File: src/rtl/singles_rr_merge.sv
// Round-robin merge of FWFT singles streams into one registered output; 1-cycle latency.
// Backpressure: out_ready=0 with a held word stalls enabled inputs; disabled inputs drain every cycle.
module singles_rr_merge #(
    parameter int NMODULES = 4,
    parameter int LENGTH   = 128,
    parameter int CNT_W    = 32
) (
    input  logic                         clk,
    input  logic                         rst_n,
    input  logic [LENGTH*NMODULES-1:0]   in_data,
    input  logic [NMODULES-1:0]          in_valid,
    output logic [NMODULES-1:0]          in_ready,
    input  logic [NMODULES-1:0]          enable,
    output logic [LENGTH-1:0]            out_data,
    output logic                         out_valid,
    input  logic                         out_ready,
    input  logic                         cnt_clear,
    output logic [CNT_W*NMODULES-1:0]    fwd_count,
    output logic [CNT_W*NMODULES-1:0]    drop_count
);

    localparam int PTR_W = (NMODULES > 1) ? $clog2(NMODULES) : 1;

    logic [1:0]                    r_rst_sync;
    logic                          w_rst_int_n;
    logic [PTR_W-1:0]              r_ptr;
    logic                          r_out_vld;
    logic [LENGTH-1:0]             r_out_dat;
    logic [CNT_W*NMODULES-1:0]     r_fwd_cnt;
    logic [CNT_W*NMODULES-1:0]     r_drop_cnt;

    logic [NMODULES-1:0]           w_cand;
    logic                          w_gnt_vld;
    logic [PTR_W-1:0]              w_gnt_idx;
    logic [PTR_W-1:0]              w_scan;
    logic [PTR_W-1:0]              w_ptr_nxt;
    logic [LENGTH-1:0]             w_gnt_dat;
    logic                          w_load;
    logic                          w_xfer;

    // Assertion is immediate; deassertion is retimed so all state leaves reset on the same edge.
    always_ff @(posedge clk or negedge rst_n) begin
        if (!rst_n) begin
            r_rst_sync <= 2'b00;
        end else begin
            r_rst_sync <= {r_rst_sync[0], 1'b1};
        end
    end

    assign w_rst_int_n = r_rst_sync[1];

    assign w_cand = in_valid & enable;
    assign w_load = ~r_out_vld | out_ready;
    assign w_xfer = w_load & w_gnt_vld;

    always_comb begin
        w_gnt_vld = 1'b0;
        w_gnt_idx = '0;
        w_scan    = '0;
        for (int i = 0; i < NMODULES; i++) begin
            w_scan = PTR_W'((int'(r_ptr) + i) % NMODULES);
            if (!w_gnt_vld && w_cand[w_scan]) begin
                w_gnt_vld = 1'b1;
                w_gnt_idx = w_scan;
            end
        end
    end

    assign w_ptr_nxt = (w_gnt_idx == PTR_W'(NMODULES - 1)) ? '0 : w_gnt_idx + PTR_W'(1);

    always_comb begin
        in_ready  = '0;
        w_gnt_dat = '0;
        for (int k = 0; k < NMODULES; k++) begin
            if (w_gnt_idx == PTR_W'(k)) begin
                w_gnt_dat = in_data[k*LENGTH +: LENGTH];
            end
            if (enable[k]) begin
                in_ready[k] = w_rst_int_n & w_xfer & (w_gnt_idx == PTR_W'(k));
            end else begin
                in_ready[k] = w_rst_int_n;
            end
        end
    end

    always_ff @(posedge clk or negedge w_rst_int_n) begin
        if (!w_rst_int_n) begin
            r_out_vld <= 1'b0;
            r_out_dat <= '0;
            r_ptr     <= '0;
        end else if (w_load) begin
            r_out_vld <= w_gnt_vld;
            if (w_gnt_vld) begin
                r_out_dat <= w_gnt_dat;
                r_ptr     <= w_ptr_nxt;
            end
        end
    end

    // Clear has priority over any event in the same cycle.
    always_ff @(posedge clk or negedge w_rst_int_n) begin
        if (!w_rst_int_n) begin
            r_fwd_cnt  <= '0;
            r_drop_cnt <= '0;
        end else begin
            for (int k = 0; k < NMODULES; k++) begin
                if (cnt_clear) begin
                    r_fwd_cnt[k*CNT_W +: CNT_W]  <= '0;
                    r_drop_cnt[k*CNT_W +: CNT_W] <= '0;
                end else begin
                    if (in_valid[k] && enable[k] && in_ready[k]) begin
                        r_fwd_cnt[k*CNT_W +: CNT_W] <= r_fwd_cnt[k*CNT_W +: CNT_W] + CNT_W'(1);
                    end
                    if (in_valid[k] && !enable[k]) begin
                        r_drop_cnt[k*CNT_W +: CNT_W] <= r_drop_cnt[k*CNT_W +: CNT_W] + CNT_W'(1);
                    end
                end
            end
        end
    end

    assign out_valid  = r_out_vld;
    assign out_data   = r_out_dat;
    assign fwd_count  = r_fwd_cnt;
    assign drop_count = r_drop_cnt;

endmodule

File: config.mk
export PLATFORM = asap7
export DESIGN_NAME = singles_rr_merge
export DESIGN_NICKNAME = d
export VERILOG_FILES = /design/src/rtl/singles_rr_merge.sv
export SDC_FILE = /design/constraint.sdc
export NUM_CORES = 1
export LEC_CHECK = 0
export ABC_CLOCK_PERIOD_IN_PS = 1610
export BUFFER_PORTS_ARGS = -buffer_cell BUFx2_ASAP7_75t_R
export CAP_MARGIN = 0
export CELL_PAD_IN_SITES_DETAIL_PLACEMENT = 1
export CELL_PAD_IN_SITES_GLOBAL_PLACEMENT = 1
export CORE_MARGIN = 1.5
export CORE_UTILIZATION = 40
export CORNER = TC
export CTS_CLUSTER_SIZE = 30
export DETAILED_ROUTE_END_ITERATION = 7
export MAX_ROUTING_LAYER = M5
export PLACE_DENSITY_LB_ADDON = 0.2
export SYNTH_ARGS = -nofsm -noshare
export SYNTH_HDL_FRONTEND = slang
export SYNTH_SLANG_ARGS = --single-unit
export TNS_END_PERCENT = 30
File: constraint.sdc
# times in ps, capacitances in fF
create_clock -name clk -period 1610 [get_ports clk]
set_input_delay 80.5 -clock clk [delete_from_list [all_inputs] [get_ports clk]]
set_output_delay 80.5 -clock clk [all_outputs]
set_load 2 [all_outputs]
File: asap7_excerpts/config.mk
# Some lines of asap7/config.mk
# The design's config.mk overrides what is set with ?=.
export DONT_USE_CELLS          = *x1p*_ASAP7* *xp*_ASAP7*
export DONT_USE_CELLS          += SDF* ICG*
export IO_PLACER_H             ?= M4
export IO_PLACER_V             ?= M5
export PLACE_DENSITY ?= 0.60
export MIN_ROUTING_LAYER       ?= M2
export MIN_CLK_ROUTING_LAYER   ?= M4
export MAX_ROUTING_LAYER       ?= M7
File: asap7_excerpts/tech.lef
# Some lines of asap7/lef/asap7_tech_1x_201209.lef
LAYER M2
  TYPE ROUTING ;
  DIRECTION HORIZONTAL ;
  WIDTH 0.018 ;
  PITCH 0.045 0.036 ;
END M2
LAYER M3
  TYPE ROUTING ;
  DIRECTION VERTICAL ;
  PITCH 0.036 ;
  WIDTH 0.018 ;
END M3
LAYER M4
  TYPE ROUTING ;
  DIRECTION HORIZONTAL ;
  PITCH 0.048 ;
  WIDTH 0.024 ;
END M4
LAYER M5
  TYPE ROUTING ;
  DIRECTION VERTICAL ;
  PITCH 0.048 ;
  WIDTH 0.024 ;
END M5
LAYER M6
  TYPE ROUTING ;
  DIRECTION HORIZONTAL ;
  PITCH 0.064 ;
  WIDTH 0.032 ;
END M6
LAYER M7
  TYPE ROUTING ;
  DIRECTION VERTICAL ;
  PITCH 0.064 ;
  WIDTH 0.032 ;
  TYPE ROUTING ;
  DIRECTION VERTICAL ;
END M7
# Some lines of asap7/lef/asap7sc7p5t_28_R_1x_220121a.lef
SITE asap7sc7p5t
  CLASS CORE ;
  SIZE 0.054 BY 0.270 ;
END asap7sc7p5t
File: asap7_excerpts/setRC.tcl
# Some lines of asap7/setRC.tcl
# kohm/um and fF/um, for estimates until the routed wires are extracted.
set_layer_rc -layer M2 -resistance 4.62311E-02 -capacitance 1.84542E-01
set_layer_rc -layer M3 -resistance 3.63251E-02 -capacitance 1.53955E-01
set_layer_rc -layer M4 -resistance 2.03083E-02 -capacitance 1.89434E-01
set_layer_rc -layer M5 -resistance 1.93005E-02 -capacitance 1.71593E-01
set_layer_rc -layer M6 -resistance 1.18619E-02 -capacitance 1.76146E-01
set_layer_rc -layer M7 -resistance 1.25311E-02 -capacitance 1.47030E-01
set_wire_rc -signal -resistance 3.23151E-02 -capacitance 1.73323E-01
set_wire_rc -clock -resistance 5.13971E-02 -capacitance 1.44549E-01
File: asap7_excerpts/cells.lib
/* Excerpt of the cell library that the flow read, with its values unchanged. Cells: for some kinds
   of gate, the type with the most instances after synthesis of run 1. It also covers part of the
   worst setup path after layout of run 1. Delay tables are given for some arcs of that path, cut to
   the rows and columns near its slews and loads. Where several tables fit an arc's edges, the
   slowest sets its delay; tables that set no delay on this path are left out. Further tables are
   examples, with their first few index points only. All files have the units and conditions of the
   first. Everything else is left out. */
/* asap7/lib/NLDM/asap7sc7p5t_INVBUF_RVT_TT_nldm_220122.lib.gz */
library (asap7sc7p5t_INVBUF_RVT_TT_nldm_211120) {
  delay_model : table_lookup;
  capacitive_load_unit (1,ff);
  leakage_power_unit : "1pW";
  time_unit : "1ps";
  voltage_unit : "1V";
  nom_temperature : 25;
  nom_voltage : 0.7;
  operating_conditions (PVT_0P7V_25C) {
    process : 1;
    temperature : 25;
    voltage : 0.7;
  }
  lu_table_template (delay_template_7x7_x1) {
    variable_1 : input_net_transition;
    variable_2 : total_output_net_capacitance;
  }
  cell (BUFx2_ASAP7_75t_R) {
    area : 0.0729;
    pin (Y) {
      direction : output;
      function : "A";
      max_capacitance : 92.16;
      timing () {
        related_pin : "A";
        timing_sense : positive_unate;
        timing_type : combinational;
        cell_rise (delay_template_7x7_x1) {
          index_1 ("5, 10");
          index_2 ("11.52, 23.04, 46.08");
          values ( \
            "38.1179, 60.9729, 106.576", \
            "39.8884, 62.7182, 108.327" \
          );
        }
      }
    }
    pin (A) {
      direction : input;
      capacitance : 0.534279;
      rise_capacitance : 0.534279;
      fall_capacitance : 0.53423;
    }
  }
  cell (BUFx6f_ASAP7_75t_R) {
    area : 0.1458;
    pin (Y) {
      direction : output;
      function : "A";
      max_capacitance : 184.32;
      timing () {
        related_pin : "A";
        timing_sense : positive_unate;
        timing_type : combinational;
        cell_fall (delay_template_7x7_x1) {
          index_1 ("160, 320");
          index_2 ("46.08, 92.16");
          values ( \
            "74.2953, 99.6163", \
            "91.6669, 116.761" \
          );
        }
      }
    }
    pin (A) {
      direction : input;
      capacitance : 1.20287;
      rise_capacitance : 1.20169;
      fall_capacitance : 1.20287;
    }
  }
  cell (INVx1_ASAP7_75t_R) {
    area : 0.04374;
    leakage_power () {
      value : 51.1588;
    }
    pin (Y) {
      direction : output;
      function : "!A";
      max_capacitance : 46.08;
    }
    pin (A) {
      direction : input;
      capacitance : 0.619928;
      rise_capacitance : 0.619928;
      fall_capacitance : 0.619647;
    }
  }
  cell (INVx4_ASAP7_75t_R) {
    area : 0.08748;
    pin (Y) {
      direction : output;
      function : "!A";
      max_capacitance : 184.32;
      timing () {
        related_pin : "A";
        timing_sense : negative_unate;
        timing_type : combinational;
        cell_fall (delay_template_7x7_x1) {
          index_1 ("160, 320");
          index_2 ("92.16, 184.32");
          values ( \
            "134.655, 209.699", \
            "182.389, 268.219" \
          );
        }
      }
    }
    pin (A) {
      direction : input;
      capacitance : 2.33645;
      rise_capacitance : 2.3361;
      fall_capacitance : 2.33645;
    }
  }
}
/* asap7/lib/NLDM/asap7sc7p5t_OA_RVT_TT_nldm_211120.lib.gz */
library (asap7sc7p5t_OA_RVT_TT_nldm_211120) {
  lu_table_template (delay_template_7x7_x1) {
    variable_1 : input_net_transition;
    variable_2 : total_output_net_capacitance;
  }
  cell (OA211x2_ASAP7_75t_R) {
    area : 0.11664;
    pin (Y) {
      direction : output;
      function : "(A1 * B * C) + (A2 * B * C)";
      max_capacitance : 92.16;
      timing () {
        related_pin : "C";
        timing_sense : positive_unate;
        timing_type : combinational;
        when : "(A1 * A2 * B)";
        cell_fall (delay_template_7x7_x1) {
          index_1 ("160, 320");
          index_2 ("1.44, 2.88");
          values ( \
            "86.499, 91.0953", \
            "118.42, 123.889" \
          );
        }
      }
    }
    pin (A1) {
      direction : input;
      capacitance : 0.488092;
      rise_capacitance : 0.483123;
      fall_capacitance : 0.488092;
    }
    pin (A2) {
      direction : input;
      capacitance : 0.516908;
      rise_capacitance : 0.516651;
      fall_capacitance : 0.516908;
    }
    pin (B) {
      direction : input;
      capacitance : 0.393812;
      rise_capacitance : 0.393812;
      fall_capacitance : 0.387549;
    }
    pin (C) {
      direction : input;
      capacitance : 0.404454;
      rise_capacitance : 0.404454;
      fall_capacitance : 0.395856;
    }
  }
}
/* asap7/lib/NLDM/asap7sc7p5t_SEQ_RVT_TT_nldm_220123.lib */
library (asap7sc7p5t_SEQ_RVT_TT_nldm_220123) {
  power_lut_template (passive_power_template_7x1) {
    variable_1 : input_transition_time;
  }
  cell (DFFASRHQNx1_ASAP7_75t_R) {
    area : 0.37908;
    leakage_power () {
      value : 288.555;
    }
    pin (QN) {
      direction : output;
      function : "IQN";
      max_capacitance : 46.08;
    }
    pin (CLK) {
      direction : input;
      capacitance : 0.462899;
      rise_capacitance : 0.462899;
      fall_capacitance : 0.461096;
      internal_power () {
        when : "(!D * !RESETN * !SETN * !QN)";
        rise_power (passive_power_template_7x1) {
          index_1 ("5, 10");
          values ( \
            "0.267014, 0.264108" \
          );
        }
      }
    }
    pin (D) {
      direction : input;
      capacitance : 0.561679;
      rise_capacitance : 0.561679;
      fall_capacitance : 0.558755;
    }
    pin (RESETN) {
      direction : input;
      capacitance : 0.73979;
      rise_capacitance : 0.73979;
      fall_capacitance : 0.737324;
    }
    pin (SETN) {
      direction : input;
      capacitance : 1.07945;
      rise_capacitance : 1.07724;
      fall_capacitance : 1.07945;
    }
    ff (IQN,IQNN) {
      clear : "!SETN";
      clocked_on : "CLK";
      next_state : "!D";
      preset : "!RESETN";
    }
  }
}
/* asap7/lib/NLDM/asap7sc7p5t_SIMPLE_RVT_TT_nldm_211120.lib.gz */
library (asap7sc7p5t_SIMPLE_RVT_TT_nldm_211120) {
  power_lut_template (power_template_7x7_x1) {
    variable_1 : input_transition_time;
    variable_2 : total_output_net_capacitance;
  }
  cell (AND2x2_ASAP7_75t_R) {
    area : 0.08748;
    leakage_power () {
      value : 149.786;
    }
    pin (Y) {
      direction : output;
      function : "(A * B)";
      max_capacitance : 92.16;
      internal_power () {
        related_pin : "B";
        rise_power (power_template_7x7_x1) {
          index_1 ("5, 10");
          index_2 ("1.44, 2.88");
          values ( \
            "0.175097, 0.183024", \
            "0.171715, 0.179555" \
          );
        }
      }
    }
    pin (A) {
      direction : input;
      capacitance : 0.483326;
      rise_capacitance : 0.483326;
      fall_capacitance : 0.470103;
    }
    pin (B) {
      direction : input;
      capacitance : 0.526322;
      rise_capacitance : 0.526025;
      fall_capacitance : 0.526322;
    }
  }
}
* Word level (Yosys, flattened, before mapping)
Index checks and enable logic that the tools add are counted.
** Storage, ports and cells
- Register bits :: 389
- Bits of input ports :: 524
- Logic and storage cells :: 113
** Operators by class
- Add/sub/neg operators :: 12
- Order comparisons :: 4
- Equal/unequal tests :: 3
- Mux-type cells :: 41
- Bitwise operators :: 9
- Reduce and logical (&&, ||, !) cells :: 32
** Operators with widths (number)
- two-way mux 128 bit :: 4
- two-way mux 32 bit :: 16
- adder 32 x 1 -> 32 bit, second input constant :: 8
- nonzero test 2 bit :: 8
- logical AND 1 bit :: 15
- less-than comparator 2 x 3 -> 1 bit, second input constant :: 4
- two-way mux 1 bit :: 12
- two-way mux 2 bit :: 5
- binary-select mux 1 bit (select 2 bit) :: 4
- zero test 1 bit :: 7
- AND 1 bit :: 6
- adder 2 x 1 -> 2 bit, second input constant :: 2
- adder 2 bit, second input constant :: 2
- AND 4 bit :: 1
- == test 2 bit, second input constant :: 2
- == test 2 x 1 -> 1 bit, second input constant :: 1
- zero test 2 bit :: 1
- AND reduction 2 bit :: 1
- NOT 1 bit :: 1
- bitwise OR 1 bit :: 1

* Logic depth before layout (Yosys ltp)
Gate-level depths: netlist of run 1.
- Word-level depth :: 20
- Depth in mapped cells :: 10

* Worst setup path before layout of run 1
No wires, ideal clock.
- Path kind :: input-to-output
- From :: in enable[1]
- To :: out in_ready[2]
- Arrival time :: 335.6 ps
- Data required time :: 1529.5 ps
- Path slack :: 1193.9 ps
- Stages on the path :: 9
- Buffers on the path :: 4
- Cell sequence :: BUFx2 -> AOI22x1 -> AO21x1 -> OR2x2 -> BUFx2 -> BUFx2 -> OR2x2 -> BUFx2 -> OAI21x1
** Between the ends
- Longest elaborated chain between the ends :: 17
- Elaborated cells on any way between the ends :: 28
- Those cells by class :: 1 x eq/ne; 17 x mux; 4 x bitwise; 6 x reduce/logical
** Ends and longest elaborated chain
- start, declared :: RTL line 13 : input logic [NMODULES-1:0] enable,
- AND 4 bit * :: RTL line 52 : assign w_cand = in_valid & enable;
- binary-select mux 1 bit (select 2 bit) :: RTL line 62 : if (!w_gnt_vld && w_cand[w_scan]) begin
- two-way mux 1 bit (implied by the code) :: RTL line 62
- two-way mux 1 bit :: RTL line 62
- zero test 1 bit :: RTL line 62
- logical AND 1 bit :: RTL line 62
- two-way mux 1 bit :: RTL line 62
- zero test 1 bit :: RTL line 62
- logical AND 1 bit :: RTL line 62
- two-way mux 1 bit :: RTL line 62
- zero test 1 bit :: RTL line 62
- logical AND 1 bit :: RTL line 62
- two-way mux 1 bit :: RTL line 62
- AND 1 bit :: RTL line 54 : assign w_xfer = w_load & w_gnt_vld;
- AND 1 bit :: RTL line 79 : in_ready[k] = w_rst_int_n & w_xfer & (w_gnt_idx == PTR_W'(k));
- AND 1 bit * :: RTL line 79
- two-way mux 1 bit * :: RTL line 78 : if (enable[k]) begin
- end, declared :: RTL line 12 : output logic [NMODULES-1:0] in_ready,
Mark *: on every way between the ends. The rest lies on a longest branch, timed or not. The select of a mux whose other input is x is not followed.

* Final worst setup path of run 1
- From :: in cnt_clear
- To :: reg r_drop_cnt[20] (netlist: drop_count[20])
** Between the ends
- Longest elaborated chain between the ends :: 1
- Elaborated cells on any way between the ends :: 2
- Those cells by class :: 1 x mux; 1 x reduce/logical
** Ends and longest elaborated chain
- start, declared :: RTL line 17 : input logic cnt_clear,
- two-way mux 32 bit / nonzero test 2 bit (equally long branches)
- end signal, assigned by index :: RTL line 115 : r_drop_cnt[k*CNT_W +: CNT_W] <= r_drop_cnt[k*CNT_W +: CNT_W] + CNT_W'(1);
- end, declared :: RTL line 30 : logic [CNT_W*NMODULES-1:0] r_drop_cnt;
Parallel ways exist; a longest one is shown, timed or not.
A chain may end at the register's enable or synchronous reset.

* Cells and area after synthesis of run 1, for the excerpt's cell types
** Instances and area
- INVx1 :: number 400, total area 17.496 um^2
- DFFASRHQNx1 :: number 389, total area 147.462 um^2
- AND2x2 :: number 335, total area 29.306 um^2
- BUFx2 :: number 161, total area 11.737 um^2
- OA211x2 :: number 10, total area 1.166 um^2
- BUFx6f :: number 1, total area 0.146 um^2
- types not in the excerpt (29) :: number 1323, total area 144.852 um^2
- all cells :: number 2619, total area 352.165 um^2

* Worst setup path after layout of run 1, arc by arc
Extracted parasitics: loads include the wires, and delays are computed at the effective capacitance, not at the whole load.
** Start of the path
- Path kind :: input-to-reg
- Input arrival :: 80.5 ps
** Arc by arc
- BUFx2 :: timing arc A to Y, edge in and out rise to rise, wire delay to the input 0.1 ps, input slew 0.2 ps, fanout 23, output load 35.01 fF, arc delay 72.7 ps
- INVx4 :: timing arc A to Y, edge in and out rise to fall, wire delay to the input 10.7 ps, input slew 177.0 ps, fanout 126, output load 93.02 fF, arc delay 118.3 ps
- BUFx6f :: timing arc A to Y, edge in and out fall to fall, wire delay to the input 19.6 ps, input slew 219.2 ps, fanout 114, output load 83.70 fF, arc delay 64.7 ps
- OA211x2 :: timing arc C to Y, edge in and out fall to fall, wire delay to the input 141.7 ps, input slew 447.8 ps, fanout 1, output load 0.62 fF, arc delay 140.4 ps
** End of the path
- Arrival time :: 648.7 ps
- Data required time :: 1694.8 ps
- Path slack :: 1046.1 ps

==> impl_results.rst, run 1 <==
.. list-table::
   :header-rows: 1

   * - Metric
     - Value
   * - Latest clock arrival within the worst-skew pair
     - slightly below 100 ps
   * - Number of buffers added on ports
     - roughly 910
   * - Maximum number of pins on one net before global-route repair
     - about 190
   * - Count of maximum capacitance violations
     - 0
   * - Total instance count after detailed placement
     - between 4000 and 5000
   * - Yosys synthesis warning count
     - 1
   * - Overall global routing resource usage
     - 0.190
   * - Clock Tree Buf Depth
     - 3
   * - RSZ-0062 raised after global routing
     - no
   * - Layout area overhead
     - 26.1%
   * - Part of the Yosys area used for sequential elements
     - 0.419
   * - Leak
     - around 340 nW
   * - Routed via count
     - roughly 31000
   * - Total wire length
     - about 14000 um
   * - Most numerous cell in the Yosys netlist
     - INVx1_ASAP7_75t_R
   * - CP startpoint kind
     - primary input
   * - Global-route congestion overflow total
     - 0
   * - Number of levels the H-tree was split into
     - 1
   * - Total negative slack for setup checks
     - 0 ps
   * - M4 routing resource usage after global routing
     - 0.0929
   * - Highest Clock Rate
     - ~1800 MHz
   * - Final min period
     - ~560 ps
   * - Share of synthesized registers carrying an async set or reset
     - 1.00
   * - Run status
     - finished with violations
   * - Cell at the root of the clock tree
     - BUFx8_ASAP7_75t_R
   * - Largest cells by area after synthesis
     - DFFASRHQNx1_ASAP7_75t_R 42%, AND2x2_ASAP7_75t_R 8.3%, AO221x1_ASAP7_75t_R 5.3%
   * - Layout cell share with drive strength beyond 1
     - 0.432
   * - Remaining antenna violation count after routing
     - 0
   * - Antenna cells
     - 0
   * - Tightest Pin Transition
     - roughly 470 ps
   * - Worst clock skew
     - between 10 and 15 ps
   * - Number of nets in the final layout
     - between 4000 and 5000
   * - Most frequent cells after synthesis
     - 400 x INVx1_ASAP7_75t_R, 389 x DFFASRHQNx1_ASAP7_75t_R, 335 x AND2x2_ASAP7_75t_R
   * - Num rows
     - between 100 and 150
   * - Number of global-route vias before repair
     - 27100
   * - Final Setup Violations
     - 0
   * - Final Hold Fails
     - 0
   * - M3 Usage GRT
     - 0.266
   * - I/O Pins
     - between 900 and 1000
   * - Avg Cell Area, Syn
     - approximately 0.13 um^2
   * - Effective utilization at floorplan
     - 0.404
   * - Worst supply voltage drop on vdd
     - between 1 and 1.5 mV
   * - Area inside the core boundary
     - 872 um^2
   * - Sink count of the clock tree
     - between 300 and 400
   * - Worst slew margin
     - -0.476
   * - CP required
     - 1695 ps
   * - Maximum fanout along the worst path
     - between 100 and 150
   * - Routability Congestion
     - between 0.7 and 0.8
   * - Die area
     - 1070 um^2
   * - Critical path data arrival time
     - ~650 ps
   * - CTS tree
     - built
   * - Synthesized instance count
     - 2619
   * - M2 usage
     - 0.317
   * - Post-CTS Setup Bufs
     - 0
   * - Die Width
     - about 33 um
   * - Placed standard-cell area
     - between 400 and 500 um^2
   * - Fin area
     - between 400 and 500 um^2
   * - Class of the tightest hold or removal check
     - primary input to register
   * - Yosys top cell area share
     - 0.419
   * - Fin. max-slew vios
     - 98
   * - Predominant post-synthesis flop cell
     - DFFASRHQNx1_ASAP7_75t_R
   * - Pwr dens
     - 1720 nW/um^2
   * - Average detailed-routed wire length per instance
     - about 3.3 um
   * - Detailed Place HPWL
     - around 11000 um
   * - Flops & latches, synth
     - roughly 400
   * - Final Util
     - 0.509
   * - Count of TritonRoute iterations in the first routing pass
     - 6
   * - Vert. Die Dim
     - approximately 33 um
   * - First-pass GRT wire length
     - between 15000 and 20000 um
   * - TritonCTS Buffers
     - 24
   * - Critical path class
     - primary input to register
   * - Violations in the final reports
     - slew limit
   * - Top Usage Layer GRT
     - M2
   * - Number of standard cells in the layout, taps in and fillers out
     - approximately 4000
   * - DR iter-0 viols
     - a little under 900
   * - Vias/cell
     - about 7.6
   * - CTS clock-pin slew for the worst setup and hold paths
     - roughly 17 ps
   * - Total Power
     - about 0.76 mW
   * - Post-route fraction of the period consumed by the critical path
     - 0.350
   * - Number of distinct library cells after synthesis
     - 35
   * - Number of design rule violations left after detail routing
     - 0
   * - Area of the mapped netlist
     - approximately 350 um^2
   * - Largest area contributor in the netlist
     - DFFASRHQNx1_ASAP7_75t_R
   * - Critical path endpoint category
     - register
## stage by stage
step	setup slack, ps	hold slack, ps
2_1_floorplan	445	46.6
5_1_grt	1043	9.18
6_report	1046	15.2
4_1_cts	1057	10.8
3_3_place_gp	1022	47.1
3_5_place_dp	1013	48.3
## cell families (layout without fill, tap and decap cells)
family | count (synthesis) | count (layout) | share of synthesized area
AO/OA/AOI/OAI | 533 | 533 | 0.184
other | 1 | 390 | 0.000124
AND/OR/NAND/NOR | 1021 | 1021 | 0.264
buffers and inverters | 569 | 1378 | 0.0852
flip-flops | 389 | 389 | 0.419
XOR/XNOR | 106 | 106 | 0.0483
## power breakdown
group | switching [mW] | internal, mW
logic | 0.161 | 0.121
registers | 0.0109 | 0.237
clock network | 0.110 | 0.124
total | 0.282 | 0.481
## repair_timing
item | in CTS | in global routing
hold buffers | 3 | 0
endpoints found under the hold margin | 2 | 0
resized for setup | 0 | 0
setup endpoints to repair | 0 | 0
## worst paths after layout
kind,to,start,depth (start not counted),slack (ps)
min reg2reg,r_rst_sync[1],r_rst_sync[0],1,41
max reg2reg,out_data[2],r_ptr[0],8,1060
min in group asynchronous,r_rst_sync[0],rst_n,4,23
min,out_valid,out_ready,3,15
max in group asynchronous,out_data[125],r_rst_sync[1],5,1131
max,drop_count[20],cnt_clear,4,1046
## area by class of cell
| cell class | instances | area, um^2 |
|---|---|---|
| Clock buffer | 37 | 9.42 |
| Clock inverter | 7 | 0.656 |
| Fill cell | 6391 | 428 |
| Inverter | 400 | 17.6 |
| Multi-Input combinational cell | 1660 | 175 |
| Sequential cell | 389 | 147 |
| Tap cell | 273 | 7.96 |
| Tie cell | 390 | 17.1 |
| Timing Repair Buffer | 934 | 69.4 |
## registers in the layout (all words and copies together) (netlist names)
| register | count |
|---|---|
| drop_count | 128 |
| r_ptr | 2 |
| out_valid | 1 |
| out_data | 128 |
| fwd_count | 128 |
| r_rst_sync | 2 |
## cell usage in the layout, fill, tap and decap left out, types with 6 or more instances in the layout
master / n
BUFx2_ASAP7_75t_R: 919
INVx1_ASAP7_75t_R: 398
TIEHIx1_ASAP7_75t_R: 390
DFFASRHQNx1_ASAP7_75t_R: 389
AND2x2_ASAP7_75t_R: 335
NAND2x1_ASAP7_75t_R: 174
OR3x1_ASAP7_75t_R: 147
AO221x1_ASAP7_75t_R: 128
AND3x1_ASAP7_75t_R: 126
XNOR2x2_ASAP7_75t_R: 105
OR4x1_ASAP7_75t_R: 103
OA21x2_ASAP7_75t_R: 94
OAI21x1_ASAP7_75t_R: 86
AO21x1_ASAP7_75t_R: 84
AOI21x1_ASAP7_75t_R: 62
OR2x2_ASAP7_75t_R: 59
OA22x2_ASAP7_75t_R: 53
OR5x1_ASAP7_75t_R: 50
BUFx16f_ASAP7_75t_R: 22
NOR2x1_ASAP7_75t_R: 13
BUFx3_ASAP7_75t_R: 12
OA211x2_ASAP7_75t_R: 10
OA31x2_ASAP7_75t_R: 7
BUFx8_ASAP7_75t_R: 6
BUFx10_ASAP7_75t_R: 6
## critical path: stages
cell and delay, ps:
BUFx2_ASAP7_75t_R 73, INVx4_ASAP7_75t_R 118, BUFx6f_ASAP7_75t_R 65, OA211x2_ASAP7_75t_R 140
## layer usage
metal | up-vias | part of all wire | routed length (um)
M2 | 17300 | 0.34 | 4670
M1 | 10800 | - | -
M7 | - | 0 | 0
M3 | 2473 | 0.43 | 5880
M6 | 0 | 0 | 0
M5 | 0 | 0.059 | 801
M4 | 557 | 0.17 | 2340
(Power assumes the default switching activity.)
==> run 2, diff against run 1 <==
--- a/config.mk
+++ b/config.mk
@@ -5,7 +5,7 @@
 export SDC_FILE = /design/constraint.sdc
 export NUM_CORES = 1
 export LEC_CHECK = 0
-export ABC_CLOCK_PERIOD_IN_PS = 1610
+export ABC_CLOCK_PERIOD_IN_PS = 575
 export BUFFER_PORTS_ARGS = -buffer_cell BUFx2_ASAP7_75t_R
 export CAP_MARGIN = 0
 export CELL_PAD_IN_SITES_DETAIL_PLACEMENT = 1
==> constraint.sdc (replaced) <==
# times in ps, capacitances in fF
create_clock -name clk -period 575 [get_ports clk]
set_input_delay 28.75 -clock clk [delete_from_list [all_inputs] [get_ports clk]]
set_output_delay 28.75 -clock clk [all_outputs]
set_load 2 [all_outputs]
==> impl_results.rst, run 2 (synthesized netlist as in run 1, its figures left out) <==
.. list-table::
   :header-rows: 1

   * - Metric
     - Value
   * - Run status
     - complete, no violations
   * - Average detailed-routed wire length per instance
     - 3.19 um (-4.7%)
   * - Count of instances resized after the clock tree is built
     - 0 (unchanged)
   * - M4 Routed Length
     - 2660 um (+14%)
   * - Final Hold Fails
     - 0 (unchanged)
   * - Footprint of the multi-input gates
     - 175 um^2 (unchanged)
   * - Worst supply voltage drop on vdd
     - 2.57 mV (+110%)
   * - Num rows
     - 109 (unchanged)
   * - Slowest cell on crit path
     - DFFASRHQNx1_ASAP7_75t_R
   * - Cts hold-fix bufs
     - 619 (+616)
   * - Sequential Power Share
     - 0.297 (-0.027)
   * - CP required
     - 663 ps (-1032 ps)
   * - Post-route fraction of the period consumed by the critical path
     - 0.908
   * - Number of design rule violations left after detail routing
     - 0 (unchanged)
   * - Routability Congestion
     - 0.716 (-0.68%)
   * - Largest incremental delay on the critical path
     - 95 ps (-45 ps)
   * - CP startpoint kind
     - register
   * - Critical path endpoint category
     - register
   * - Vert. Die Dim
     - 32.7 um (unchanged)
   * - Total Power
     - 2.35 mW (+210%)
   * - Number of levels the H-tree was split into
     - 1 (unchanged)
   * - Clk pwr share
     - 0.267 (-0.039)
   * - Global-route congestion overflow total
     - 0 (unchanged)
   * - Number of global-route vias before repair
     - 31500 (+16%)
   * - Cell repeated most along the worst path
     - BUFx2_ASAP7_75t_R
   * - Latest clock arrival within the worst-skew pair
     - 99 ps (+2 ps)
   * - Worst clock skew
     - 10.6 ps (+0.465 ps)
   * - Die area
     - 1070 um^2 (unchanged)
   * - Antenna cells
     - 0 (unchanged)
   * - Total negative slack for setup checks
     - 0 ps (unchanged)
   * - M2 wire length
     - 4580 um (-1.9%)
   * - Power dissipated by switching net loads
     - 0.876 mW (+210%)
   * - First-pass GRT wire length
     - 21100 um (+12%)
   * - I/O Pins
     - 913 (unchanged)
   * - DR iter-0 viols
     - 938 (+6.5%)
   * - Most common cell after layout, fill and taps aside
     - BUFx2_ASAP7_75t_R
   * - Filler cell count in the final layout
     - 6793 (+6.3%)
   * - Tightest Pin Transition
     - 308 ps (-164 ps)
   * - Number of nets in the final layout
     - 4955 (+15%)
   * - Pwr dens
     - 4770 nW/um^2 (+180%)
   * - Switching portion of total power
     - 0.373 (+0.00359)
   * - Clock Tree Buf Depth
     - 3 (unchanged)
   * - RSZ-0062 raised after global routing
     - no
   * - Worst-path cell chain
     - INVx1 > OA221x2 > OA21x2 > BUFx10 > AND2x2 > AO21x1 > BUFx2 > AO221x1 > BUFx2
   * - Detailed Place HPWL
     - 10800 um (+0.38%)
   * - Count of maximum capacitance violations
     - 0 (unchanged)
   * - Number of buffers added on ports
     - 912 (unchanged)
   * - Effective utilization at floorplan
     - 0.404 (unchanged)
   * - Length of routed M3 wiring
     - 6800 um (+16%)
   * - Post-CTS Setup Bufs
     - 0 (unchanged)
   * - Area taken by flip-flops and latches
     - 147 um^2 (unchanged)
   * - Count of TritonRoute iterations in the first routing pass
     - 5 (-1)
   * - Die Width
     - 32.7 um (unchanged)
   * - Sink count of the clock tree
     - 389 (unchanged)
   * - Logic gate share of total power
     - 0.435 (+0.065)
   * - Layout area overhead
     - 39.6%
   * - Top library cells by usage in the layout, fill and taps aside
     - 1537 x BUFx2_ASAP7_75t_R, 398 x INVx1_ASAP7_75t_R, 390 x TIEHIx1_ASAP7_75t_R
   * - Final Setup Violations
     - 0 (unchanged)
   * - Routed via count
     - 34800 (+12%)
   * - Layout cell share with drive strength beyond 1
     - 0.513 (+0.0805)
   * - Critical path class
     - register to register
   * - Overall global routing resource usage
     - 0.210 (+0.0202)
   * - Total wire length
     - 15000 um (+10%)
   * - Worst Hold Path Cells
     - 4 (+1)
   * - Maximum fanout along the worst path
     - 132 (+4.8%)
   * - Vias/cell
     - 7.36 (-3.3%)
   * - TritonCTS Buffers
     - 23 (-4.2%)
   * - Final Util
     - 0.563 (+0.0543)
   * - Worst slew margin
     - 0.0373 (+0.513)
   * - Fin. max-slew vios
     - 0 (-100%)
   * - Highest Clock Rate
     - about 1900 MHz
   * - Leak
     - 391 nW (+14%)
   * - Final min period
     - 522 ps
   * - Cell at the root of the clock tree
     - BUFx8_ASAP7_75t_R
   * - Class of the tightest hold or removal check
     - primary input to register
   * - CTS tree
     - built
   * - Area inside the core boundary
     - 872 um^2 (unchanged)
   * - R2R cell count
     - 9 (+1)
   * - Maximum number of pins on one net before global-route repair
     - 176 (-9.3%)
   * - CTS clock-pin slew for the worst setup and hold paths
     - 17 ps (about the same)
   * - Critical path data arrival time
     - 610 ps (-38 ps)
   * - Remaining antenna violation count after routing
     - 0 (unchanged)
   * - Internal power of the cells
     - 1.47 mW (+210%)
==> run 2: cell types whose count changed in the layout (fill, tap and decap cells not counted), moves of 2 or more <==
cell / delta
BUFx24_ASAP7_75t_R: +2
BUFx6f_ASAP7_75t_R: +5
BUFx10_ASAP7_75t_R: +3
BUFx2_ASAP7_75t_R: +618
INVx3_ASAP7_75t_R: +2
BUFx16f_ASAP7_75t_R: -2
BUFx3_ASAP7_75t_R: +3
==> run 2: metrics by stage <==
stage / hold slack [ps] / cells / cell area, um^2 / setup WS, ps
after floorplan: 7.59 / 3008 / 369 / 134
after global placement: 21.8 / 4052 / 435 / 136
after detailed placement: 21.8 / 4052 / 435 / 126
after CTS: 0.0598 / 4713 / 490 / 110
after global routing: 0.461 / 4721 / 492 / 80.2
final: 4.85 / 4721 / 492 / 52.7
==> run 2: path summary, 6_finish.rpt <==
| kind | from | endpoint | slack, ps |
|---|---|---|---|
| hold reg to reg | r_rst_sync[0] | r_rst_sync[1] | 42 |
| setup / recovery | r_ptr[0] | out_data[45] | 53 |
| setup reg to reg | r_ptr[0] | out_data[45] | 53 |
| max in group asynchronous | r_rst_sync[1] | out_data[106] | 302 |
| hold / removal | in_data[508] | out_data[124] | 5 |
| min in group asynchronous | rst_n | r_rst_sync[0] | 18 |
==> run 2: final cells by class <==
class                   instances  area share
multi-input cells            1660       0.355
flip-flops and latches        389       0.300
repair buffers               1567       0.238
inverters                     400      0.0360
tie cells                     390      0.0347
clock buffers                  32      0.0172
well taps                     273      0.0162
clock inverters                10     0.00240
==> run 2: power groups by stage <==
stage / clock network (mW) / registers [mW] / logic, mW
global route: 0.655 / 0.700 / 1.05
CTS: 0.632 / 0.694 / 0.980
floorplan: 0 / 0.703 / 0.513
finish: 0.627 / 0.698 / 1.02
detailed placement: 0 / 0.708 / 0.784
global placement: 0 / 0.706 / 0.781
==> run 2: worst max-delay path, delay by kind of cell, from the launching register on <==
family                 cells  cell delay, ps
AO/OA/AOI/OAI              4             135
buffers and inverters      4             120
flip-flops                 1              95
AND/OR/NAND/NOR            1              66
==> run 2: per-layer routing <==
metal / vias up / global-route usage / share of wire
M5: 0 / 0.0616 / 0.067
M7: - / - / 0
M2: 18800 / 0.327 / 0.30
M4: 672 / 0.0997 / 0.18
M3: 3228 / 0.309 / 0.45
M6: 0 / - / 0
M1: 12100 / - / -
